[config.mk]
export PLATFORM = ihp-sg13g2
export DESIGN_NAME = si_inst_injector
export DESIGN_NICKNAME = d
export VERILOG_FILES = /design/src/rtl/si_inst_injector.sv
export SDC_FILE = /design/constraint.sdc
export NUM_CORES = 1
export LEC_CHECK = 0
export ABC_AREA = 1
export BUFFER_PORTS_ARGS = -buffer_cell sg13g2_buf_2
export CAP_MARGIN = 20
export CORE_ASPECT_RATIO = 0.7
export CORE_MARGIN = 20
export CORE_UTILIZATION = 41
export CTS_CLUSTER_DIAMETER = 80
export CTS_CLUSTER_SIZE = 4
export DETAILED_ROUTE_END_ITERATION = 8
export GPL_TIMING_DRIVEN = 0
export PLACE_DENSITY = 0.67
export REMOVE_ABC_BUFFERS = 1
export SYNTH_ARGS = -nofsm -noshare
export SYNTH_HDL_FRONTEND = slang
export SYNTH_SLANG_ARGS = --single-unit
[constraint.sdc]
create_clock -name clk -period 2.3 [get_ports clk]
set_clock_uncertainty 0.1 [all_clocks]
set_input_delay 0 -clock clk [delete_from_list [all_inputs] [get_ports clk]]
set_output_delay 0 -clock clk [all_outputs]
set_load 0.02 [all_outputs]
[src/rtl/si_inst_injector.sv]
// Single-instruction injector: presents one latched candidate word to fetch with a
// valid/stall handshake, then drives NOP stall words for a fixed drain window.
module si_inst_injector #(
  parameter int          DRAIN_CYCLES = 16,
  parameter logic [31:0] NOP_WORD     = 32'h0000_007F
) (
  input  logic        clk,
  input  logic        reset_x,
  input  logic        start,
  input  logic        abort,
  input  logic [31:0] inst_in,
  input  logic        fetch_stall,
  output logic [31:0] inst_out,
  output logic        inst_valid,
  output logic        target_issued,
  output logic        check_window,
  output logic        busy,
  output logic        done,
  output logic [7:0]  stall_cnt
);

  localparam logic [1:0] ST_IDLE   = 2'd0;
  localparam logic [1:0] ST_TARGET = 2'd1;
  localparam logic [1:0] ST_DRAIN  = 2'd2;
  localparam logic [1:0] ST_DONE   = 2'd3;

  localparam logic [7:0] DRAIN_LOAD = 8'(DRAIN_CYCLES - 1);

  logic [1:0]  state_q,     state_d;
  logic [31:0] target_q,    target_d;
  logic [7:0]  drain_cnt_q, drain_cnt_d;
  logic [7:0]  stall_cnt_q, stall_cnt_d;
  logic        issued_q,    issued_d;

  always_comb begin
    state_d     = state_q;
    target_d    = target_q;
    drain_cnt_d = drain_cnt_q;
    stall_cnt_d = stall_cnt_q;
    issued_d    = issued_q;

    case (state_q)
      ST_IDLE: begin
        if (start) begin
          target_d    = inst_in;
          stall_cnt_d = 8'd0;
          // A NOP candidate is never presented as valid; it only runs the drain window.
          if (inst_in[6:0] == 7'h7F) begin
            state_d     = ST_DRAIN;
            drain_cnt_d = DRAIN_LOAD;
          end else begin
            state_d = ST_TARGET;
          end
        end
      end
      ST_TARGET: begin
        if (fetch_stall) begin
          if (stall_cnt_q != 8'hFF) stall_cnt_d = stall_cnt_q + 8'd1;
        end else begin
          state_d     = ST_DRAIN;
          drain_cnt_d = DRAIN_LOAD;
          issued_d    = 1'b1;
        end
      end
      ST_DRAIN: begin
        issued_d = 1'b0;
        if (drain_cnt_q == 8'd0) state_d = ST_DONE;
        else                     drain_cnt_d = drain_cnt_q - 8'd1;
      end
      default: begin
        if (!start) state_d = ST_IDLE;
      end
    endcase

    // Abort overrides everything, including the candidate latch in IDLE.
    if (abort) begin
      state_d     = ST_IDLE;
      issued_d    = 1'b0;
      target_d    = target_q;
      stall_cnt_d = stall_cnt_q;
      drain_cnt_d = drain_cnt_q;
    end
  end

  always_ff @(posedge clk or negedge reset_x) begin
    if (!reset_x) begin
      state_q     <= ST_IDLE;
      target_q    <= NOP_WORD;
      drain_cnt_q <= 8'd0;
      stall_cnt_q <= 8'd0;
      issued_q    <= 1'b0;
    end else begin
      state_q     <= state_d;
      target_q    <= target_d;
      drain_cnt_q <= drain_cnt_d;
      stall_cnt_q <= stall_cnt_d;
      issued_q    <= issued_d;
    end
  end

  assign inst_valid    = (state_q == ST_TARGET);
  assign inst_out      = inst_valid ? target_q : NOP_WORD;
  assign check_window  = (state_q == ST_DRAIN);
  assign target_issued = check_window && issued_q;
  assign busy          = (state_q != ST_IDLE);
  assign done          = (state_q == ST_DONE);
  assign stall_cnt     = stall_cnt_q;

endmodule

Yosys cells after proc, flatten, opt, wreduce, memory -nomap -nowiden
Index checks and enable logic that the tools add are counted.

Register bits: 51. Latch bits: 0. Bits in writable memories: 0. Bits in read-only memories: 0. Memories kept: 0.

$add $sub $neg: 2. Multiply operators: 0. Div/mod/pow operators: 0. $lt $le $gt $ge: 0. Equal/unequal tests: 15. Shift operators: 0. Muxes and demuxes: 20. Bitwise gates (word level): 1. Reductions and logical operators: 12.

Operators with widths (count): 8-bit 2-to-1 mux (7); 32-bit 2-to-1 mux (1); 8-bit one-hot mux with 3 select lines (1); 8-bit one-hot mux with 2 select lines (1); 2-bit 2-to-1 mux (6); 2-bit != test, second input constant (5); 8-bit by 1-bit adder with 8-bit output, second input constant (1); 8-bit logical NOT (1); 8-bit != test, second input constant (1); 8-bit by 1-bit subtractor with 8-bit output, second input constant (1); 7-bit == test, second input constant (1); 3-bit != test, second input constant (2); 2-bit one-hot mux with 3 select lines (1); 6-bit AND reduction (1); 3-bit nonzero test (2); 5-bit by 1-bit != test with 1-bit output, second input constant (1); 5-bit AND reduction (1); 2-bit == test, second input constant (2); 4-bit AND reduction (1); 2-bit nonzero test (2); 3-bit by 2-bit != test with 1-bit output, second input constant (1); 3-bit AND reduction (1); 2-bit by 1-bit == test with 1-bit output, second input constant (1); 2-bit logical NOT (1); other kinds (6) (7).

Logic depth before layout (Yosys ltp)
Gate-level depths: netlist (run 1).

Depth after elaboration: 5. Gate-level depth with buffers: 12. Depth with buffers taken out: 10.

Worst setup path before layout (run 1)
No wires, ideal clock.

Path type: reg-to-reg. Start: register stall_cnt_q[1], in the netlist stall_cnt[1]. End: register stall_cnt_q[1], in the netlist stall_cnt[1]. Library setup time: 0.127 ns. Arrival: 1.063 ns. Required time: 2.073 ns. Setup slack: 1.010 ns. Stages on the path, launching flop included: 13. Period minus slack after synthesis: 1.290 ns. Path through: dfrbpq_1 -> nand2_2 -> nor2_2 -> nand2_2 -> nor2_2 -> nand2_2 -> nor2_2 -> a21oi_2 -> buf_8 -> inv_4 -> buf_8 -> nand2_1 -> o21ai_1.

Cells in the longest elaborated chain, start to end: 4. Elaborated cells between the ends (all ways): 7.

RTL lines: from (decl) (RTL line 32) `logic [7:0] stall_cnt_q, stall_cnt_d;`; from (signal assigned) (RTL line 96) `stall_cnt_q <= stall_cnt_d;`; 8-bit by 1-bit adder with 8-bit output (RTL line 58) `if (stall_cnt_q != 8'hFF) stall_cnt_d = stall_cnt_q + 8'd1;`; 8-bit 2-to-1 mux (RTL line 58); 8-bit 2-to-1 mux (RTL line 57) `if (fetch_stall) begin`; 8-bit one-hot mux with 2 select lines (RTL line 42) `case (state_q)`.

Parallel ways exist; a longest one is shown, timed or not. The select of a mux whose other input is x is not followed. A chain may end at the register's enable or synchronous reset.

==> results of run 1 <==
==> cell families (layout without fill, tap and decap cells) <==
kind of cell / Yosys count / in the layout
AO/OA/AOI/OAI: 23 / 23
XOR/XNOR: 2 / 2
buffers and inverters: 36 / 185
flip-flops: 51 / 51
AND/OR/NAND/NOR: 209 / 209
==> stage by stage <==
step	util, %	hold slack (ns)
6_report	56.1	0.0293
5_1_grt	56.1	0.0408
4_1_cts	56.1	0.0357
3_5_place_dp	49.7	0.0400
3_3_place_gp	47.5	0.0367
2_1_floorplan	-	-0.0413
==> critical path, delay by kind of cell (launching register included) <==
family	cells	cell delay [ns]
compound gates	1	0.11
simple gates	9	0.69
buf+inv	5	0.81
flops	1	0.24
==> metal layers <==
layer	global-route usage, %	wire (um)	vias to the layer above
Metal4	0.263	283	2
Metal3	11.7	5210	49
Metal1	-	-	1361
Metal2	16.3	5740	1107
Metal5	0	7	-
==> state kept, by name, indices dropped and copies added (netlist names) <==
register / flops
stall_cnt: 8
target_q: 32
issued_q: 1
state_q: 2
drain_cnt_q: 8
==> synth_stat cells <==
cell type	number
a21o_1	1
a21oi_1	10
a21oi_2	1
buf_1	7
buf_8	8
dfrbpq_1	51
inv_1	20
inv_4	1
nand2_1	105
nand2_2	5
nand2b_1	8
nand2b_2	1
nand3_1	39
nand3b_1	8
nand4_1	4
nor2_1	4
nor2_2	7
nor2b_1	26
nor3_1	1
nor3_2	1
o21ai_1	11
xnor2_1	2
==> final timing paths <==
| path | startpoint | end | slack (ns) | depth (start not counted) |
|---|---|---|---|---|
| max | stall_cnt[0] | target_q[14] | 0.24 | 15 |
| min | reset_x | drain_cnt_q[3] | 0.03 | 2 |
| max reg2reg | stall_cnt[0] | target_q[14] | 0.24 | 15 |
| min reg2reg | drain_cnt_q[7] | drain_cnt_q[7] | 0.18 | 2 |
| max in group asynchronous | reset_x | target_q[4] | 1.76 | 3 |
| min in group clk | fetch_stall | target_q[10] | 0.08 | 7 |
==> timing repair <==
item                       in CTS  in global routing
setup endpoints to repair       0                 16
hold buffers                   35                  0
resized for setup               0                  2
hold endpoints to repair       36                  0
==> cell type report <==
type / count / share of cell area [%]
clock inverter: 5 / 0.429
timing repair buffer: 150 / 24.5
multi-input combinational: 234 / 31.8
sequential: 51 / 39.4
inverter: 21 / 1.89
clock buffer: 9 / 2.06
==> report_power, final <==
group          switching, mW  internal [mW]
Sequential             0.124           1.67
Combinational          0.636          0.454
Clock                  0.202          0.151
Total                  0.962           2.28
==> out/metrics.json, run 1 <==
{
  "globalplace.congestion": 0.511,
  "layout.filler_cells": 641,
  "critical-path-top-cell-by-count": "nand2_2",
  "yosys-mux-area-fraction_pct": 0,
  "ys_types": 22,
  "hold_class": "in2async",
  "cts_tree": "done",
  "finalCriticalPeriod_ns": 2.06,
  "setup.worst_path.end_class": "flop",
  "placeableCoreArea_sq_mm": 0.0113,
  "drive_above_1_share_pct": 23.0,
  "final.period_utilization_pct": 89.7,
  "worst_setup_path_start_kind": "flop",
  "synth_area_leader_cell": "dfrbpq_1",
  "area.sequential_sq_mm": 0.00250,
  "nWellTaps": 0,
  "port-buffer-count": 81,
  "finalPower_mw": 3.24,
  "synth_top_cell_area_share_pct": 51.3,
  "antenna-diode-count": 0,
  "htree_num_levels": 3,
  "detail_route.wirelength_um": 11200,
  "detailedRoute.firstIterationViolations": 157,
  "path_max_fanout": 8,
  "post-place-ws_ns": 0.111,
  "drt_pass1_iterations": 4,
  "cp.required_ns": 2.32,
  "postSynthCellCount": 321,
  "worstPathCellList": "nand2_2 -> nor2_2 -> nand2_2 -> nor2_2 -> nand2_2 -> nor2_2 -> a21oi_2 -> buf_2 -> buf_2 -> nand2_2 -> buf_1 -> buf_1 -> buf_1 -> nand2_1 -> nand2_1",
  "drv.max_cap_violation_count": 0,
  "cts_buffer_depth": 2,
  "vias_in_the_first_global_route": 2634,
  "slowest_stage": "dfrbpq_1",
  "ctsRootBufferMaster": "buf_4",
  "antenna_violating_nets_post_route": 0,
  "design.portCount": 82,
  "timing.setup.critical_path_class": "reg2reg",
  "pin_count_of_the_biggest_net_entering_global_routing": 9,
  "antenna_violations_before_repair": 0,
  "syn_area_sq_mm": 0.00487,
  "place_area_sq_mm": 0.00562,
  "wl_per_cell_um": 23.9,
  "fp.dieH_um": 131,
  "final_standard_cell_count_with_taps_included_and_fillers_excluded": 470,
  "synth_comb_area_leader": "simple AND/OR/NAND/NOR gates",
  "worst_slew_pin_slew_ns": 0.240,
  "finalHoldViolCount": 0,
  "setup_repair_after_global_routing_missed_its_margin": "no",
  "grt_pass1_wl_um": 17500,
  "syn_to_final_growth_pct": 30.3,
  "ys_seq_elements": 51,
  "reg_clk_slew_reported_paths_ns": 0.05,
  "rows": 23,
  "timing.critical_path.arrival_ns": 2.09,
  "power.ir.vdd_worst_uv": 5170,
  "ys.warnings.count": 1,
  "mostFrequentLayoutCell": "nand2_1",
  "timing.max_slew.rel_slack_pct": 90.4,
  "synth_compound_gate_area_share_pct": 4.47,
  "final_cell_mix": "nand2_1, buf_2, dfrbpq_1",
  "dp.final_hpwl_um": 8400,
  "share_of_synthesized_area_occupied_by_flip_flops_and_latches_pct": 51.3,
  "cts.sinks": 51,
  "synth_xor_area_share_pct": 0.596,
  "netlist_top_cells_area": "dfrbpq_1, nand2_1, nand3_1",
  "setup_viol": 0,
  "route.vias.total": 2519,
  "synth_area_per_cell_sq_um": 15.2,
  "final_critical_path_setup_slack_ns": 0.238,
  "outcome": "completed",
  "post-cts-setup-buffer-count": 0,
  "final_area_sq_mm": 0.00635,
  "power.static_leakage_nw": 349,
  "worstSkewPairLatency_ns": 0.24,
  "fanout_violations": 0,
  "die_area_sq_mm": 0.0223,
  "setup_tns_ns": 0,
  "multi_input_area_sq_mm": 0.00202,
  "finalMaxSlewViolations": 0,
  "drc_errors": 0,
  "cts_inserted_buffers": 9,
  "placed_cells_incl_taps": 421,
  "die_w_um": 170,
  "basic_gate_share_of_the_synthesized_area_counting_and_or_nand_and_nor_cells_pct": 36.3,
  "start_util_pct": 43.1,
  "post_drt_via_cell_ratio": 5.36,
  "cp_slowest_stage_delay_ns": 0.24,
  "max_clock_freq_ghz": 0.485,
  "grt-ovfl-total": 0,
  "nNetsFinal": 504,
  "globalRouteTotalUtil_pct": 6.94,
  "power_per_cell_area_mw_per_mm2": 510
}
No activity file was read; power rests on OpenSTA's default activity.
==> run 2, diff against run 1 <==
--- a/config.mk
+++ b/config.mk
@@ -10,12 +10,12 @@
 export CAP_MARGIN = 20
 export CORE_ASPECT_RATIO = 0.7
 export CORE_MARGIN = 20
-export CORE_UTILIZATION = 41
+export CORE_UTILIZATION = 40
 export CTS_CLUSTER_DIAMETER = 80
 export CTS_CLUSTER_SIZE = 4
 export DETAILED_ROUTE_END_ITERATION = 8
 export GPL_TIMING_DRIVEN = 0
-export PLACE_DENSITY = 0.67
+export PLACE_DENSITY = 0.66
 export REMOVE_ABC_BUFFERS = 1
 export SYNTH_ARGS = -nofsm -noshare
 export SYNTH_HDL_FRONTEND = slang
==> run 2 against run 1 <==
  * Register-to-register slack hardly changed
  * Sequential share of layout area is 0.079 points lower
  * Critical path type unchanged
  * Hold slack better by 0.055 ns
  * Cell count is 0.43% higher
  * Highest routed layer unchanged
  * Power hardly changed
  * Via count is 0.52% lower
  * Routed wire length is 1.5% lower
  * Utilization is 0.50 points lower
==> out/metrics.json, run 2 (synthesis gave the netlist of run 1 again) <==
{
  "drt_pass1_iterations": 4,
  "critical-path-top-cell-by-count": "buf_1",
  "rows": 23,
  "largest_register_ff_count": 32,
  "power_per_cell_area_mw_per_mm2": 509,
  "finalMaxSlewViolations": 0,
  "drc_errors": 0,
  "hold_path_depth": 6,
  "path_max_fanout": 8,
  "setup_repair_after_global_routing_missed_its_margin": "no",
  "wl_per_cell_um": 23.5,
  "path_delay_family": "buffers and inverters",
  "detail_route.wirelength_um": 11100,
  "antenna_violations_before_repair": 0,
  "post-place-ws_ns": 0.186,
  "placeableCoreArea_sq_mm": 0.0114,
  "dp.final_hpwl_um": 8400,
  "cts_buffer_depth": 2,
  "design.portCount": 82,
  "area.sequential_sq_mm": 0.00250,
  "worst_slew_pin_slew_ns": 0.242,
  "globalplace.congestion": 0.530,
  "final_cell_mix": "nand2_1, buf_2, dfrbpq_1",
  "timing.critical_path.arrival_ns": 2.07,
  "finalCriticalPeriod_ns": 2.05,
  "antenna_violating_nets_post_route": 0,
  "antenna-diode-count": 0,
  "cp_slowest_stage_delay_ns": 0.23,
  "finalHoldViolCount": 0,
  "post_drt_via_cell_ratio": 5.31,
  "worstPathCellList": "inv_1 -> nor2_2 -> buf_1 -> nand2_1 -> nand4_1 -> a21oi_2 -> buf_1 -> buf_1 -> nand2_2 -> buf_1 -> buf_1 -> buf_2 -> nand2_1 -> nand2_1",
  "cp.required_ns": 2.32,
  "power.static_leakage_nw": 352,
  "syn_to_final_growth_pct": 30.5,
  "critical_path_cell_count": 14,
  "die_w_um": 172,
  "cts_tree": "done",
  "outcome": "completed",
  "path_buf_inv": 7,
  "detailedRoute.firstIterationViolations": 73,
  "cts.sinks": 51,
  "grt-ovfl-total": 0,
  "layout.filler_cells": 655,
  "top_register": "target_q",
  "htree_num_levels": 3,
  "route.vias.total": 2506,
  "timing.setup.critical_path_class": "reg2reg",
  "grt_pass1_wl_um": 16800,
  "postLayoutCoreUtil_pct": 55.6,
  "globalRouteTotalUtil_pct": 6.65,
  "start_util_pct": 42.6,
  "worst_setup_path_start_kind": "flop",
  "worstSkewPairLatency_ns": 0.24,
  "slowest_stage": "dfrbpq_1",
  "ctsRootBufferMaster": "buf_4",
  "reg2regPathDepth": 14,
  "drv.max_cap_violation_count": 0,
  "die_area_sq_mm": 0.0228,
  "reg_clk_slew_reported_paths_ns": 0.05,
  "nNetsFinal": 506,
  "port-buffer-count": 81,
  "mostFrequentLayoutCell": "nand2_1",
  "power.ir.vdd_worst_uv": 13800,
  "setup_tns_ns": 0,
  "final_critical_path_setup_slack_ns": 0.247,
  "setup.worst_path.end_class": "flop",
  "pin_count_of_the_biggest_net_entering_global_routing": 9,
  "fp.dieH_um": 132,
  "timing.hold.ws_ns": 0.0843,
  "max_clock_freq_ghz": 0.487,
  "multi_input_area_sq_mm": 0.00202,
  "drive_above_1_share_pct": 22.7,
  "cts_inserted_buffers": 9,
  "vias_in_the_first_global_route": 2614,
  "final.period_utilization_pct": 89.2,
  "setup_viol": 0,
  "nWellTaps": 0,
  "fanout_violations": 0,
  "hold_class": "in2reg",
  "timing.max_slew.rel_slack_pct": 90.3
}
-- run 2: cell count changes in the layout (fill, tap and decap cells not counted), sizes merged --
cell,delta
buf,+2
-- run 2: where the power goes --
part | switching (mW) | internal, mW
registers | 0.119 | 1.67
clock network | 0.201 | 0.151
logic | 0.641 | 0.457
-- run 2: timing repair --
item / CTS / global route
hold buffers: 35 / 0
hold endpoints to repair: 36 / 0
resized for setup: 0 / 1
setup endpoints to repair: 0 / 8
setup buffers: 0 / 0
-- run 2: final timing paths --
check	from	endpoint	slack, ns
max	state_q[0]	target_q[5]	0.25
min	fetch_stall	drain_cnt_q[0]	0.08
max reg2reg	state_q[0]	target_q[5]	0.25
min reg2reg	drain_cnt_q[7]	drain_cnt_q[7]	0.18
max in group asynchronous	reset_x	target_q[15]	1.57
min in group asynchronous	reset_x	drain_cnt_q[3]	0.18
-- run 2: tightest hold or removal path, cell delays in order --
cell and delay [ns]:
buf_2 0.05, inv_1 0.05, o21ai_1 0.15, nor2_2 0.05, nand3_1 0.04, nand2_1 0.04
-- run 2: routing by layer --
metal | wire length (um) | track usage (%) | vias to the layer above
Metal5 | 24 | 0 | -
Metal4 | 91 | 0 | 3
Metal3 | 5140 | 11.5 | 31
Metal2 | 5810 | 15.5 | 1110
Metal1 | - | - | 1362
-- run 2: area by class of cell --
| cell class | instances | area share (%) |
|---|---|---|
| multi-input combinational | 234 | 31.7 |
| clock buffer | 9 | 2.05 |
| inverter | 21 | 1.88 |
| clock inverter | 5 | 0.428 |
| sequential | 51 | 39.3 |
| timing repair buffer | 152 | 24.7 |
-- run 2: through the flow --
step                      std cells  cell area, sq um  total power, mW
after CTS                       472              6360             3.26
after global placement          387              5370             2.77
after global routing            472              6360             3.42
after detailed placement        423              5630             2.87
after floorplan                 306              4630             2.44
final                           472              6360             3.24
==> run 3, diff against run 2 <==
--- a/config.mk
+++ b/config.mk
@@ -10,12 +10,12 @@
 export CAP_MARGIN = 20
 export CORE_ASPECT_RATIO = 0.7
 export CORE_MARGIN = 20
-export CORE_UTILIZATION = 40
+export CORE_UTILIZATION = 30
 export CTS_CLUSTER_DIAMETER = 80
 export CTS_CLUSTER_SIZE = 4
 export DETAILED_ROUTE_END_ITERATION = 8
 export GPL_TIMING_DRIVEN = 0
-export PLACE_DENSITY = 0.66
+export PLACE_DENSITY = 0.52
 export REMOVE_ABC_BUFFERS = 1
 export SYNTH_ARGS = -nofsm -noshare
 export SYNTH_HDL_FRONTEND = slang
==> run 3 against run 2 <==
  * Global-route usage down 1.2 points
  * Utilization shrank 14 points
  * Critical endpoint is now target_q[6]
  * Critical path type unchanged
  * Largest power group unchanged
  * Cell count down 0.21%
==> out/metrics.json, run 3 (synthesis gave the netlist of run 1 again) <==
{
  "outcome": "completed",
  "power.static_leakage_nw": 598,
  "fp.dieH_um": 147,
  "route.vias.total": 2522,
  "finalHoldViolCount": 0,
  "critical-path-top-cell-by-count": "buf_1",
  "post-place-ws_ns": -0.127,
  "final_critical_path_setup_slack_ns": 0.222,
  "setup_viol": 0,
  "detail_route.wirelength_um": 11500,
  "area.sequential_sq_mm": 0.00250,
  "mostFrequentLayoutCell": "nand2_1",
  "syn_to_final_growth_pct": 31.9,
  "rows": 27,
  "design.portCount": 82,
  "port-buffer-count": 81,
  "power_per_cell_area_mw_per_mm2": 531,
  "nNetsFinal": 505,
  "htree_num_levels": 3,
  "dp.final_hpwl_um": 8690,
  "pin_count_of_the_biggest_net_entering_global_routing": 9,
  "cp.required_ns": 2.26,
  "multi_input_area_sq_mm": 0.00202,
  "slowest_stage": "dfrbpq_1",
  "cts_tree": "done",
  "top_register": "target_q",
  "drc_errors": 0,
  "cts.sinks": 51,
  "die_area_sq_mm": 0.0282,
  "hold_class": "in2reg",
  "detailedRoute.firstIterationViolations": 108,
  "timing.setup.critical_path_class": "reg2reg",
  "wl_per_cell_um": 24.4,
  "postLayoutCoreUtil_pct": 41.4,
  "worst_slew_pin_slew_ns": 0.259,
  "power.ir.vdd_worst_uv": 9810,
  "fanout_violations": 0,
  "start_util_pct": 31.4,
  "reg2regPathDepth": 14,
  "final.period_utilization_pct": 90.4,
  "setup.worst_path.end_class": "flop",
  "cts_inserted_buffers": 9,
  "antenna_violations_before_repair": 0,
  "hold_path_depth": 4,
  "globalRouteTotalUtil_pct": 5.43,
  "worstSkewPairLatency_ns": 0.17,
  "reg_clk_slew_reported_paths_ns": 0.03,
  "drv.max_cap_violation_count": 0,
  "finalMaxSlewViolations": 0,
  "post_drt_via_cell_ratio": 5.35,
  "path_max_fanout": 8,
  "die_w_um": 192,
  "timing.critical_path.arrival_ns": 2.04,
  "finalCriticalPeriod_ns": 2.08,
  "cp_slowest_stage_delay_ns": 0.23,
  "vias_in_the_first_global_route": 2637,
  "grt_pass1_wl_um": 17300,
  "final_cell_mix": "nand2_1, buf_2, dfrbpq_1",
  "max_clock_freq_ghz": 0.481,
  "layout.filler_cells": 1021,
  "worst_setup_path_start_kind": "flop",
  "finalPower_mw": 3.41,
  "drive_above_1_share_pct": 22.9,
  "worstPathCellList": "inv_1 -> nor2_2 -> buf_1 -> nand2_1 -> nand4_1 -> a21oi_2 -> buf_2 -> buf_2 -> nand2_2 -> buf_1 -> buf_1 -> buf_1 -> nand2_1 -> nand2_1",
  "grt-ovfl-total": 0,
  "setup_tns_ns": 0,
  "timing.max_slew.rel_slack_pct": 89.7,
  "largest_register_ff_count": 32,
  "nWellTaps": 0,
  "antenna-diode-count": 0,
  "globalplace.congestion": 0.504,
  "drt_pass1_iterations": 4,
  "ctsRootBufferMaster": "buf_8",
  "antenna_violating_nets_post_route": 0,
  "placeableCoreArea_sq_mm": 0.0155,
  "cts_buffer_depth": 2
}
run 3: changes by cell type in the layout (fill, tap and decap cells not counted):
cell,change
buf_1,-1
buf_2,+1
buf_4,-9
buf_8,+9
dlygate4sd3_1,-1
run 3: timing repair:
item                                    in CTS  in global routing
endpoints found under the setup margin      16                 16
hold buffers                                34                  0
gates resized for setup                      2                  0
setup buffers                                0                  2
endpoints found under the hold margin       35                  0
run 3: area by class of cell:
class,count,area share [%]
clock buffer,9,3.30
clock inverter,5,0.423
inverter,21,1.86
multi-input combinational,234,31.4
sequential,51,38.9
timing repair buffer,151,24.2
run 3: where the power goes:
| part | internal [mW] | switching (mW) | total (mW) |
|---|---|---|---|
| Clock | 0.295 | 0.228 | 0.523 |
| Sequential | 1.68 | 0.117 | 1.79 |
| Combinational | 0.457 | 0.639 | 1.10 |
run 3: worst paths after layout:
path                                start              to  slack (ns)
hold / removal                      start      state_q[1]        0.02
min in group asynchronous         reset_x  drain_cnt_q[4]        0.04
max in group asynchronous         reset_x    target_q[12]        1.75
setup reg to reg               state_q[0]     target_q[6]        0.22
setup / recovery               state_q[0]     target_q[6]        0.22
hold reg to reg            drain_cnt_q[7]  drain_cnt_q[7]        0.18
run 3: metrics by stage:
stage | instance area (sq um) | hold WS, ns | std cells
6_report | 6430 | 0.0201 | 471
5_1_grt | 6430 | 0.0183 | 471
4_1_cts | 6410 | 0.00241 | 469
3_5_place_dp | 5620 | 0.0489 | 422
3_3_place_gp | 5370 | 0.0459 | 387
2_1_floorplan | 4630 | -0.0413 | 306
run 3: routing by layer:
layer   track usage (%)  routed length (um)
Metal4                0                 145
Metal2             12.6                5810
Metal3             9.42                5550
Metal5                0                   0
run 3: worst max-delay path: cells and delay by family, from the launching register on:
family,cells,cell delay [ns]
AOI/OAI and AO/OA,1,0.15
DFF,1,0.23
and+or+nand+nor,6,0.45
buffers and inverters,7,1.04
